==> src/rtl/uart_rx.sv <==
// uart_rx: UART receiver, 8 data bits LSB first, one stop bit.
// Build option: define UART_RX_PARITY_EN to expect one even-parity bit
// between the data bits and the stop bit.
//
// Parameters:
//   CLK_PER_BIT    clock cycles per serial bit (>= 4)
// Ports:
//   clk            system clock, rising edge
//   rst_n          asynchronous active-low reset
//   serial         asynchronous serial line, idle high
//   data[7:0]      last correctly received byte, held until the next good byte
//   data_valid     one-cycle pulse, data is new in the same cycle
//   framing_error  one-cycle pulse when the stop bit is sampled low
//   parity_error   one-cycle pulse on parity mismatch (constant 0 without parity)
module uart_rx #(
  parameter int unsigned CLK_PER_BIT = 100
) (
  input  logic       clk,
  input  logic       rst_n,
  input  logic       serial,
  output logic [7:0] data,
  output logic       data_valid,
  output logic       framing_error,
  output logic       parity_error
);

  localparam int unsigned CW = $clog2(CLK_PER_BIT) + 1;
  localparam logic [CW-1:0] C_LAST = CW'(CLK_PER_BIT - 1);
  localparam logic [CW-1:0] C_HALF = CW'(CLK_PER_BIT / 2 - 1);

  typedef enum logic [2:0] {
    S_IDLE,
    S_START,
    S_DATA,
`ifdef UART_RX_PARITY_EN
    S_PARITY,
`endif
    S_STOP,
    S_WAIT_IDLE
  } state_t;

  state_t          r_state, w_state_n;
  logic [CW-1:0]   r_cnt, w_cnt_n;
  logic [2:0]      r_bit, w_bit_n;
  logic [7:0]      r_shift, w_shift_n;
  logic            r_sync1, r_rx_s;
  logic            w_valid, w_ferr;
`ifdef UART_RX_PARITY_EN
  logic            r_par, w_par_n;
  logic            w_perr;
  logic            r_perr;
`endif

  // Two-flop synchronizer; reset to the idle (high) level.
  always_ff @(posedge clk or negedge rst_n) begin
    if (!rst_n) begin
      r_sync1 <= 1'b1;
      r_rx_s  <= 1'b1;
    end else begin
      r_sync1 <= serial;
      r_rx_s  <= r_sync1;
    end
  end

  always_ff @(posedge clk or negedge rst_n) begin
    if (!rst_n) begin
      r_state <= S_IDLE;
      r_cnt   <= '0;
      r_bit   <= '0;
      r_shift <= '0;
`ifdef UART_RX_PARITY_EN
      r_par   <= 1'b0;
`endif
    end else begin
      r_state <= w_state_n;
      r_cnt   <= w_cnt_n;
      r_bit   <= w_bit_n;
      r_shift <= w_shift_n;
`ifdef UART_RX_PARITY_EN
      r_par   <= w_par_n;
`endif
    end
  end

  always_comb begin
    w_state_n = r_state;
    w_cnt_n   = r_cnt + 1'b1;
    w_bit_n   = r_bit;
    w_shift_n = r_shift;
    w_valid   = 1'b0;
    w_ferr    = 1'b0;
`ifdef UART_RX_PARITY_EN
    w_par_n   = r_par;
    w_perr    = 1'b0;
`endif
    case (r_state)
      S_IDLE: begin
        w_cnt_n = '0;
        if (!r_rx_s) w_state_n = S_START;
      end
      S_START: begin
        // Mid-start-bit recheck rejects short glitches on an idle line.
        if (r_cnt == C_HALF) begin
          w_cnt_n = '0;
          if (!r_rx_s) begin
            w_state_n = S_DATA;
            w_bit_n   = '0;
          end else begin
            w_state_n = S_IDLE;
          end
        end
      end
      S_DATA: begin
        if (r_cnt == C_LAST) begin
          w_cnt_n          = '0;
          w_shift_n[r_bit] = r_rx_s;
          if (r_bit == 3'd7) begin
`ifdef UART_RX_PARITY_EN
            w_state_n = S_PARITY;
`else
            w_state_n = S_STOP;
`endif
          end else begin
            w_bit_n = r_bit + 3'd1;
          end
        end
      end
`ifdef UART_RX_PARITY_EN
      S_PARITY: begin
        if (r_cnt == C_LAST) begin
          w_cnt_n   = '0;
          w_par_n   = r_rx_s;
          w_state_n = S_STOP;
        end
      end
`endif
      S_STOP: begin
        if (r_cnt == C_LAST) begin
          w_cnt_n = '0;
          if (r_rx_s) begin
            w_state_n = S_IDLE;
`ifdef UART_RX_PARITY_EN
            // Even parity: data bits plus parity bit must XOR to zero.
            if (^{r_shift, r_par}) w_perr  = 1'b1;
            else                   w_valid = 1'b1;
`else
            w_valid = 1'b1;
`endif
          end else begin
            // Framing error wins over parity; wait out a held-low line.
            w_ferr    = 1'b1;
            w_state_n = S_WAIT_IDLE;
          end
        end
      end
      S_WAIT_IDLE: begin
        w_cnt_n = '0;
        if (r_rx_s) w_state_n = S_IDLE;
      end
      default: begin
        w_cnt_n   = '0;
        w_state_n = S_IDLE;
      end
    endcase
  end

  always_ff @(posedge clk or negedge rst_n) begin
    if (!rst_n) begin
      data          <= '0;
      data_valid    <= 1'b0;
      framing_error <= 1'b0;
    end else begin
      data_valid    <= w_valid;
      framing_error <= w_ferr;
      if (w_valid) data <= r_shift;
    end
  end

`ifdef UART_RX_PARITY_EN
  always_ff @(posedge clk or negedge rst_n) begin
    if (!rst_n) r_perr <= 1'b0;
    else        r_perr <= w_perr;
  end
  assign parity_error = r_perr;
`else
  assign parity_error = 1'b0;
`endif

endmodule

==> config.mk <==
export PLATFORM = asap7
export DESIGN_NAME = uart_rx
export DESIGN_NICKNAME = d
export VERILOG_FILES = /design/src/rtl/uart_rx.sv
export SDC_FILE = /design/constraint.sdc
export NUM_CORES = 1
export LEC_CHECK = 0
export BUFFER_PORTS_ARGS = -buffer_cell BUFx3_ASAP7_75t_R
export CORE_MARGIN = 0.75
export CORE_UTILIZATION = 51
export CORNER = BC
export DETAILED_ROUTE_END_ITERATION = 10
export GPL_TIMING_DRIVEN = 0
export PLACE_DENSITY = 0.81
export RECOVER_POWER = 25
export SYNTH_ARGS = -nofsm -noshare
export SYNTH_HDL_FRONTEND = slang
export SYNTH_SLANG_ARGS = --single-unit
export TNS_END_PERCENT = 1
==> constraint.sdc <==
# times in ps, capacitances in fF
create_clock -name clk -period 220 [get_ports clk]
set_input_delay 33 -clock clk [delete_from_list [all_inputs] [get_ports clk]]
set_output_delay 33 -clock clk [all_outputs]
set_load 5 [all_outputs]
Yosys cells after proc, flatten, opt, wreduce, memory -nomap -nowiden
Index checks and enable logic that the tools add are counted.

word-level totals
  output and inout bits = 11
  register bits after elaboration = 34
  logic and storage cells = 61

operators by class
  multiplexer cells = 26
  reductions and logical operators = 7
  equality and inequality tests = 15
  add/sub/neg operators = 2
  order comparisons = 2

operator list
  cell                 count
  $mux 3               11
  $mux 8               2
  $ne 2x2->1 const B   8
  $pmux 8 s2           1
  $pmux 3 s5           1
  $add 8x1->8 const B  1
  $bwmux 8             1
  $eq 8x6->1 const B   1
  $eq 8x7->1 const B   1
  $mux 1               7
  $eq 3x2->1 const B   2
  $eq 3x3->1 const B   2
  $pmux 3 s2           1
  $reduce_and 6->1     1
  $reduce_and 5->1     1
  $lt 3x4->1 const B   1
  $add 3x1->3 const B  1
  $demux 1 s3          1
  $eq 3x1->1 const B   1
  $ge 3x1->1 const B   1
  $logic_not 3->1      1
  $mux 2               1
  $reduce_and 2->1     1
  $reduce_bool 2->1    1
  other kinds (2)      2

Depth between registers and ports, before layout
Gate-level depths: netlist of the first run.

  depth in word-level cells = 5
  gate-level depth with buffers = 7
  mapped depth without buffers = 5

Worst setup path after synthesis of the first run
Ideal clock, no wire load.

  kind = register to register
  start point = reg r_cnt[0]
  end point = reg data[0]
  setup time = 14.7 ps
  arrival = 176.9 ps
  cell stages (with the launch flop) = 6
  slack = 28.4 ps
  cell sequence = DFFASRHQNx1 > INVx2 > AND4x2 > AND5x2 > BUFx12f > OA21x2

between the ends
  word-level cells in the longest chain between the ends = 3

RTL lines
  what                    line  source
  from (decl)             43    logic [CW-1:0] r_cnt, w_cnt_n;
  from (signal assigned)  76    r_cnt <= w_cnt_n;
  $eq 8x7->1              138   if (r_cnt == C_LAST) begin
  $mux 1                  138
  $mux 1                  96    case (r_state)
  via w_valid             47    logic w_valid, w_ferr;
  to (signal assigned)    175   if (w_valid) data <= r_shift;
  to (decl)               21    output logic [7:0] data,

The timed path passes the listed nets, and every way through them passes these cells.
A chain may end at the register's enable or synchronous reset.

Worst setup path in the final report of the first run
  start point = reg r_cnt[0]
  end point = reg data[2]

Same word-level chain as after synthesis.

==> results.json, run 1 <==
{
  "wl_m3_um": 184,
  "end_kind": "flop",
  "die-area_sq_um": 72.3,
  "drt_iter0_drc": 77,
  "postRouteAntennaNets": 0,
  "max_freq_mhz": 4820,
  "crit_fanout": 10,
  "ys_top_cells_by_area": "DFFASRHQNx1 52%, NAND2x1 6.3%, OA21x2 4.5%",
  "synth_area_per_cell_sq_um": 0.150,
  "place.gp.congestion": 0.502,
  "die_width_um": 8.50,
  "cts_max_level": 2,
  "coreArea_sq_um": 47.0,
  "yosysWarnings": 1,
  "vias": 1619,
  "postLayoutCellArea_sq_um": 29.7,
  "ys_types": 31,
  "maxSlewHeadroom": 0.656,
  "instances_no_fill": 272,
  "syn2layout_area_growth_pct": 18.7,
  "netlist.area_leader.share": 0.515,
  "grt_remaining_overflow": 0,
  "layout.nets": 224,
  "fin_crit_sh": 0.943,
  "drcViolationCount": 0,
  "critPathLaunchType": "flop",
  "antennaDiodeCount": 0,
  "synthTopCellsByCount": "34 x DFFASRHQNx1, 22 x INVx1, 18 x NAND2x1",
  "wirelength_um": 357,
  "grtUsageTotal": 0.0699,
  "cts-root-buf": "BUFx2",
  "dpl-instance-area_sq_um": 29.0,
  "worst_pin_slew_ps": 110,
  "finalSetupTns_ps": 0,
  "async_flop_share": 1.00,
  "ir_worst_vdd_v": 0.00272,
  "rsz0062_at_grt": "no",
  "synth_area_sq_um": 25.0,
  "clk_latency_ps": 38,
  "maxCapViolCount": 0,
  "die_h_um": 8.50,
  "ys.flop_type": "DFFASRHQNx1",
  "portBuffers": 12,
  "powerDensity_mw_per_mm2": 9310,
  "required_ps": 247,
  "wl_per_cell_um": 1.31,
  "cts.sinks": 34,
  "start_util": 0.532,
  "yosysTopAreaCell": "DFFASRHQNx1",
  "reg2regPathDepth": 5,
  "hold_viol": 0,
  "holdPathStages": 2,
  "clock_skew_ps": 3.32,
  "syn_inst": 167,
  "finalSetupViolCount": 0,
  "finalCriticalPeriod_ps": 208,
  "crit_type": "reg2reg",
  "grt_pass1_wl_um": 629,
  "worst_hold_path_type": "in2reg",
  "hold_ws_ps": 2.69,
  "seq_area_frac_synth": 0.515,
  "arrival_ps": 234,
  "rows": 25,
  "wl_m2_um": 139,
  "fin_util": 0.632,
  "wl_m4_um": 27,
  "vias_per_cell": 5.95,
  "ios": 14,
  "outcome": "finished clean",
  "synth_seq_cells": 34,
  "critical_path.slowest_cell": "DFFASRHQNx1",
  "p_leak_uw": 0.0154,
  "place.detailed.hpwl_um": 265,
  "cts.reportedPaths.clkPinSlew_ps": 25,
  "first_global_vias": 1452,
  "cts_tree": "built",
  "drive_above_1_share": 0.261,
  "cts_buffers": 5,
  "dp.cells": 262,
  "post-cts-setup-buffers": 0,
  "synth.most_common_cell": "DFFASRHQNx1",
  "cp_cell_sequence": "INVx2 > AND4x2 > AND5x2 > BUFx12f > OA21x2",
  "drtPass1Iterations": 2,
  "grt_max_degree": 35,
  "drv_slew": 0,
  "cts_buffer_depth": 2,
  "slowest_delay_ps": 63
}
[per-layer routing]
metal  vias up  global-route usage  share of wire
M7           -                   0              0
M2         894               0.158           0.39
M6           0                   0              0
M5           0              0.0194          0.017
M4           9              0.0245          0.076
M3          76               0.140           0.52
M1         640                   -              -
[state kept, by name (all words and copies together) (netlist names)]
signal,count
r_sync1,1
r_shift,8
framing_error,1
r_state,3
data_valid,1
r_rx_s,1
r_cnt,8
r_bit,3
data,8
[placed cells by master (no fill, tap or decap), types with 2 or more instances in the layout]
master	Yosys	routed
OR3x1	7	7
AOI21x1	7	7
INVx3	0	2
OR4x1	6	6
BUFx2	6	15
AND5x1	7	7
AND2x2	5	5
AO21x1	5	5
XNOR2x2	2	2
NAND2x1	18	18
NOR2x1	4	4
DFFASRHQNx1	34	34
AND4x1	4	4
TIEHIx1	1	34
INVx1	22	22
OA211x2	2	2
AND3x1	11	11
OA21x2	11	11
BUFx3	2	12
[worst max-delay path: cells and delay by family (launching register included)]
family | cells | cell delay [ps]
DFF | 1 | 63
and+or+nand+nor | 2 | 82
buffers and inverters | 2 | 31
AOI/OAI and AO/OA | 1 | 16
[logic make-up after synthesis]
logic type | Yosys count | share of synthesized area
simple gates | 68 | 0.267
flops | 34 | 0.515
other cells | 2 | 0.00350
compound gates | 28 | 0.119
buf+inv | 32 | 0.0758
xor+xnor | 3 | 0.0192
[stage by stage]
step	total power [uW]	worst slack (ps)
global placement	154	18.5
detailed placement	154	18.4
finish	277	12.5
global route	288	11.6
CTS	278	14.2
floorplan	148	28.4
[cell type report]
cell class / count / area [sq um]
clock buffer: 5 / 0.365
tap: 50 / 1.46
fill: 252 / 17.3
clock inverter: 3 / 0.248
timing repair buffer: 14 / 1.17
sequential: 34 / 12.9
multi-input combinational: 99 / 10.1
buffer: 9 / 0.875
tie: 35 / 1.53
inverter: 23 / 1.02
[report_power, final]
group / switching [uW] / leakage (uW) / internal [uW]
Clock: 86.6 / 0.000397 / 39.7
Sequential: 0.565 / 0.00351 / 135
Combinational: 12.3 / 0.0114 / 2.24
[what timing repair did]
action / in CTS / in global routing
hold buffers: 1 / 1
gates resized for setup: 0 / 0
endpoints found under the hold margin: 1 / 7
[final timing paths]
check / startpoint / to / slack, ps
worst max register to register: r_cnt[0] / data[2] / 12
worst max-delay path: r_cnt[0] / data[2] / 12
max in group asynchronous: rst_n / r_sync1 / 155
worst min register to register: r_sync1 / r_rx_s / 29
min in group asynchronous: rst_n / r_cnt[7] / 20
worst min-delay path: serial / r_sync1 / 3
Power figures use the tool's default switching activity.
==> run 2, diff against run 1 <==
--- a/config.mk
+++ b/config.mk
@@ -12,7 +12,6 @@
 export DETAILED_ROUTE_END_ITERATION = 10
 export GPL_TIMING_DRIVEN = 0
 export PLACE_DENSITY = 0.81
-export RECOVER_POWER = 25
 export SYNTH_ARGS = -nofsm -noshare
 export SYNTH_HDL_FRONTEND = slang
 export SYNTH_SLANG_ARGS = --single-unit
==> run 2 against run 1 <==
- flip-flop and latch count unchanged
- design area about the same
- sequential power about the same
- total power up 0.12%
- non-clock buffer count unchanged
- worst hold slack worse by 0.68 ps
- wire length up 0.28%
- first-iteration DRC count unchanged
- die area unchanged
==> results.json, run 2 (synthesis gave the netlist of run 1 again) <==
{
  "rsz0062_at_grt": "no",
  "fill_cells": 251,
  "p_leak_uw": 0.0154,
  "cts_tree": "built",
  "drcViolationCount": 0,
  "drtPass1Iterations": 2,
  "required_ps": 247,
  "worst_pin_slew_ps": 78.3,
  "clk_latency_ps": 38,
  "clkPwrFrac": 0.456,
  "powerDensity_mw_per_mm2": 9310,
  "place.gp.congestion": 0.502,
  "portBuffers": 12,
  "arrival_ps": 234,
  "critical_path.slowest_cell": "DFFASRHQNx1",
  "path_buf_inv": 2,
  "cts.reportedPaths.clkPinSlew_ps": 25,
  "cts-root-buf": "BUFx2",
  "die_h_um": 8.50,
  "combinationalPowerShare": 0.054,
  "layout.nets": 224,
  "pwr-share-seq": 0.490,
  "instances_no_fill": 272,
  "syn2layout_area_growth_pct": 18.8,
  "final_cell_mix": "34 x DFFASRHQNx1, 34 x TIEHIx1, 22 x INVx1",
  "coreArea_sq_um": 47.0,
  "postRouteAntennaNets": 0,
  "finalSetupViolCount": 0,
  "reg2regPathDepth": 5,
  "max_freq_mhz": 4820,
  "drive_above_1_share": 0.261,
  "finalCriticalPeriod_ps": 208,
  "reg2reg_to": "data[2]",
  "wl_m4_um": 27,
  "register_area_sq_um": 12.9,
  "cts_buffers": 5,
  "end_kind": "flop",
  "die-area_sq_um": 72.3,
  "fin_crit_sh": 0.943,
  "hold_viol": 0,
  "worst_hold_path_type": "in2reg",
  "drt_iter0_drc": 77,
  "holdPathStages": 2,
  "die_width_um": 8.50,
  "hp-start": "serial",
  "maxCapViolCount": 0,
  "ios": 14,
  "p_sw_uw": 99.5,
  "antennaDiodeCount": 0,
  "drv_slew": 0,
  "crit_type": "reg2reg",
  "ir_worst_vdd_v": 0.00272,
  "clock_skew_ps": 3.32,
  "dp.cells": 262,
  "crit_fanout": 10,
  "wl_per_cell_um": 1.32,
  "grt_pass1_wl_um": 629,
  "rows": 25,
  "outcome": "finished clean",
  "maxSlewHeadroom": 0.755,
  "crit_cells": 5,
  "reg_top3": "data: 8 flops, r_cnt: 8 flops, r_shift: 8 flops",
  "grtUsageTotal": 0.0699,
  "cp_cell_sequence": "INVx2 > AND4x2 > AND5x2 > BUFx12f > OA21x2",
  "slowest_delay_ps": 63,
  "hold_end": "r_sync1",
  "cts_max_level": 2,
  "r2r_slack_ps": 12,
  "grt_remaining_overflow": 0,
  "switching_share": 0.359,
  "cts.sinks": 34,
  "vias": 1619,
  "multiInputGateArea_sq_um": 10.1,
  "grt_max_degree": 35,
  "start_util": 0.532,
  "post_cts_resize_count": 0,
  "first_global_vias": 1452,
  "wirelength_um": 358,
  "cts_buffer_depth": 2,
  "finalSetupTns_ps": 0,
  "post-cts-setup-buffers": 0,
  "wl_m2_um": 139,
  "critPathTopFamily": "simple AND/OR/NAND/NOR gates",
  "place.detailed.hpwl_um": 265,
  "critPathLaunchType": "flop",
  "reg2reg_from": "r_cnt[0]",
  "vias_per_cell": 5.95,
  "intPower_uw": 177,
  "wl_m3_um": 184
}
[run 2: cell count changes in the layout (fill, tap and decap cells not counted)]
| cell | change |
|---|---|
| BUFx2 | -2 |
| BUFx3 | +2 |
[run 2: what timing repair did]
item                                   in CTS  in global routing
endpoints found under the hold margin       1                  7
setup endpoints to repair                   0                  0
hold buffers                                1                  1
[run 2: worst max-delay path by stage]
| stage | startpoint | endpoint |
|---|---|---|
| 2_1_floorplan | r_cnt[0] | data[0] |
| 3_3_place_gp | r_cnt[0] | data[2] |
| 5_1_grt | r_cnt[0] | data[2] |
| 6_report | r_cnt[0] | data[2] |
| 4_1_cts | r_cnt[0] | data[2] |
| 3_5_place_dp | r_cnt[0] | data[2] |
[run 2: area by class of cell]
type,instances,share of cell area
well taps,50,0.0490
tie cells,35,0.0515
multi-input cells,99,0.341
flip-flops and latches,34,0.434
repair buffers,14,0.0402
inverters,23,0.0343
plain buffers,9,0.0294
clock inverters,3,0.00834
clock buffers,5,0.0123
[run 2: worst reg2reg max path: stages, from the launching register on]
cell         delay, ps
DFFASRHQNx1         63
INVx2               12
AND4x2              36
AND5x2              47
BUFx12f             20
OA21x2              16
[run 2: stage by stage]
step	setup slack [ps]	total power [uW]	instance area (sq um)	utilization	hold slack, ps
floorplan	28.4	148	26.5	-	7.21
global placement	18.5	154	29.0	0.616	31.2
detailed placement	18.4	154	29.0	0.616	31.9
CTS	14.2	278	29.7	0.631	0.166
global route	11.6	289	29.7	0.632	0.272
finish	12.5	277	29.7	0.632	2.01
[run 2: power by group through the flow]
| stage | Sequential, uW | Combinational [uW] | Clock, uW |
|---|---|---|---|
| after floorplan | 140 | 8.19 | 0 |
| after global placement | 140 | 13.8 | 0 |
| after detailed placement | 140 | 13.9 | 0 |
| after CTS | 136 | 14.3 | 128 |
| after global routing | 136 | 16.4 | 137 |
| final | 136 | 14.8 | 126 |
[run 2: layer usage]
| layer | GRT usage | share of wire | up-vias |
|---|---|---|---|
| M1 | - | - | 640 |
| M2 | 0.158 | 0.39 | 897 |
| M3 | 0.140 | 0.51 | 73 |
| M4 | 0.0245 | 0.075 | 9 |
| M5 | 0.0194 | 0.017 | 0 |
| M6 | 0 | 0 | 0 |
| M7 | 0 | 0 | - |
==> run 3, diff against run 2 <==
==> constraint.sdc (replaced) <==
# times in ps, capacitances in fF
create_clock -name clk -period 258 [get_ports clk]
set_input_delay 38.7 -clock clk [delete_from_list [all_inputs] [get_ports clk]]
set_output_delay 38.7 -clock clk [all_outputs]
set_load 5 [all_outputs]
==> run 3 against run 2 <==
- sequential power down 15%
- cell count shrank 0.37%
- global-route usage unchanged
- total power fell by 15%
- largest power group unchanged
==> results.json, run 3 (synthesis gave the netlist of run 1 again) <==
{
  "cts-root-buf": "BUFx2",
  "cts_buffers": 5,
  "wirelength_um": 361,
  "rows": 25,
  "powerDensity_mw_per_mm2": 7950,
  "worst_hold_path_type": "in2async",
  "crit_fanout": 10,
  "final_cell_mix": "34 x DFFASRHQNx1, 34 x TIEHIx1, 22 x INVx1",
  "die-area_sq_um": 72.3,
  "place.detailed.hpwl_um": 265,
  "cts.reportedPaths.clkPinSlew_ps": 25,
  "max_freq_mhz": 4830,
  "drt_iter0_drc": 81,
  "vias_per_cell": 6.02,
  "clock_skew_ps": 3.24,
  "r2r_slack_ps": 51,
  "post_cts_resize_count": 0,
  "reg_top3": "data: 8 flops, r_cnt: 8 flops, r_shift: 8 flops",
  "p_leak_uw": 0.0154,
  "grt_pass1_wl_um": 629,
  "maxSlewHeadroom": 0.754,
  "critPathLaunchType": "flop",
  "reg2reg_from": "r_cnt[0]",
  "outcome": "finished clean",
  "first_global_vias": 1452,
  "total_power_uw": 236,
  "busiest_layer": "M2",
  "die_width_um": 8.50,
  "cts.sinks": 34,
  "ios": 14,
  "fin_util": 0.631,
  "drv_slew": 0,
  "drive_above_1_share": 0.258,
  "cts_max_level": 2,
  "slowest_delay_ps": 63,
  "maxCapViolCount": 0,
  "drtPass1Iterations": 3,
  "finalSetupTns_ps": 0,
  "coreArea_sq_um": 47.0,
  "cp_cell_sequence": "INVx2 > AND4x2 > AND5x2 > BUFx12f > OA21x2",
  "antennaDiodeCount": 0,
  "wl_m4_um": 30,
  "clk_latency_ps": 38,
  "rsz0062_at_grt": "no",
  "use_m4": 0.0245,
  "worst_pin_slew_ps": 78.6,
  "postRouteAntennaNets": 0,
  "vias": 1632,
  "wl_m3_um": 186,
  "post-cts-setup-buffers": 0,
  "finalSetupViolCount": 0,
  "start_util": 0.532,
  "path_buf_inv": 2,
  "grt.m3_usage": 0.140,
  "hold_viol": 0,
  "hold_ws_ps": 5.31,
  "layout.nets": 223,
  "grt_max_degree": 35,
  "drcViolationCount": 0,
  "syn2layout_area_growth_pct": 18.5,
  "grtUsageTotal": 0.0699,
  "end_kind": "flop",
  "wl_m2_um": 136,
  "cts_hold_buffers": 1,
  "reg2regPathDepth": 5,
  "fin_crit_sh": 0.803,
  "required_ps": 285,
  "die_h_um": 8.50,
  "crit_type": "reg2reg",
  "reg2reg_to": "data[2]",
  "grt_remaining_overflow": 0,
  "wl_per_cell_um": 1.33,
  "cts_tree": "built",
  "arrival_ps": 234,
  "grt_use_m2": 0.158,
  "critPathTopFamily": "simple AND/OR/NAND/NOR gates",
  "ir_worst_vdd_v": 0.00233,
  "finalCriticalPeriod_ps": 207,
  "cts_buffer_depth": 2,
  "critical_path.slowest_cell": "DFFASRHQNx1",
  "place.gp.congestion": 0.502,
  "portBuffers": 12
}
run 3: worst reg2reg max path: cells and delay by family, from the launching register on:
kind	cells	stage delay (ps)
flops	1	63
buf+inv	2	32
compound gates	1	16
simple gates	2	83
run 3: layout make-up:
class,count,area (sq um)
flip-flops and latches,34,12.9
multi-input cells,99,10.1
clock inverters,3,0.248
clock buffers,5,0.365
repair buffers,13,1.12
well taps,50,1.46
plain buffers,9,0.875
inverters,23,1.02
fillers,252,17.4
tie cells,35,1.53
run 3: worst max path at each step:
stage | startpoint | endpoint | slack [ps] | cells past startpoint
after floorplan | r_cnt[0] | data[0] | 66 | 5
final | r_cnt[0] | data[2] | 51 | 5
after global routing | r_cnt[0] | data[2] | 50 | 5
after detailed placement | r_cnt[0] | data[2] | 56 | 5
after CTS | r_cnt[0] | data[2] | 52 | 5
after global placement | r_cnt[0] | data[2] | 56 | 5
run 3: routing by layer:
metal | part of all wire | up-vias
M5 | 0.019 | 0
M3 | 0.52 | 82
M2 | 0.38 | 903
M6 | 0 | 0
M7 | 0 | -
M1 | - | 638
M4 | 0.083 | 9
run 3: where the power goes:
group          total [uW]  switching (uW)  internal (uW)
clock network         108            73.8           33.8
registers             116           0.476            115
logic                12.3            10.4           1.91
run 3: per-stage QoR:
step | instance area [sq um] | setup slack, ps | std cells
after floorplan | 26.5 | 66.4 | 200
after detailed placement | 29.0 | 56.4 | 262
after CTS | 29.7 | 52.2 | 271
final | 29.7 | 50.8 | 271
after global placement | 29.0 | 56.5 | 262
after global routing | 29.7 | 49.6 | 271
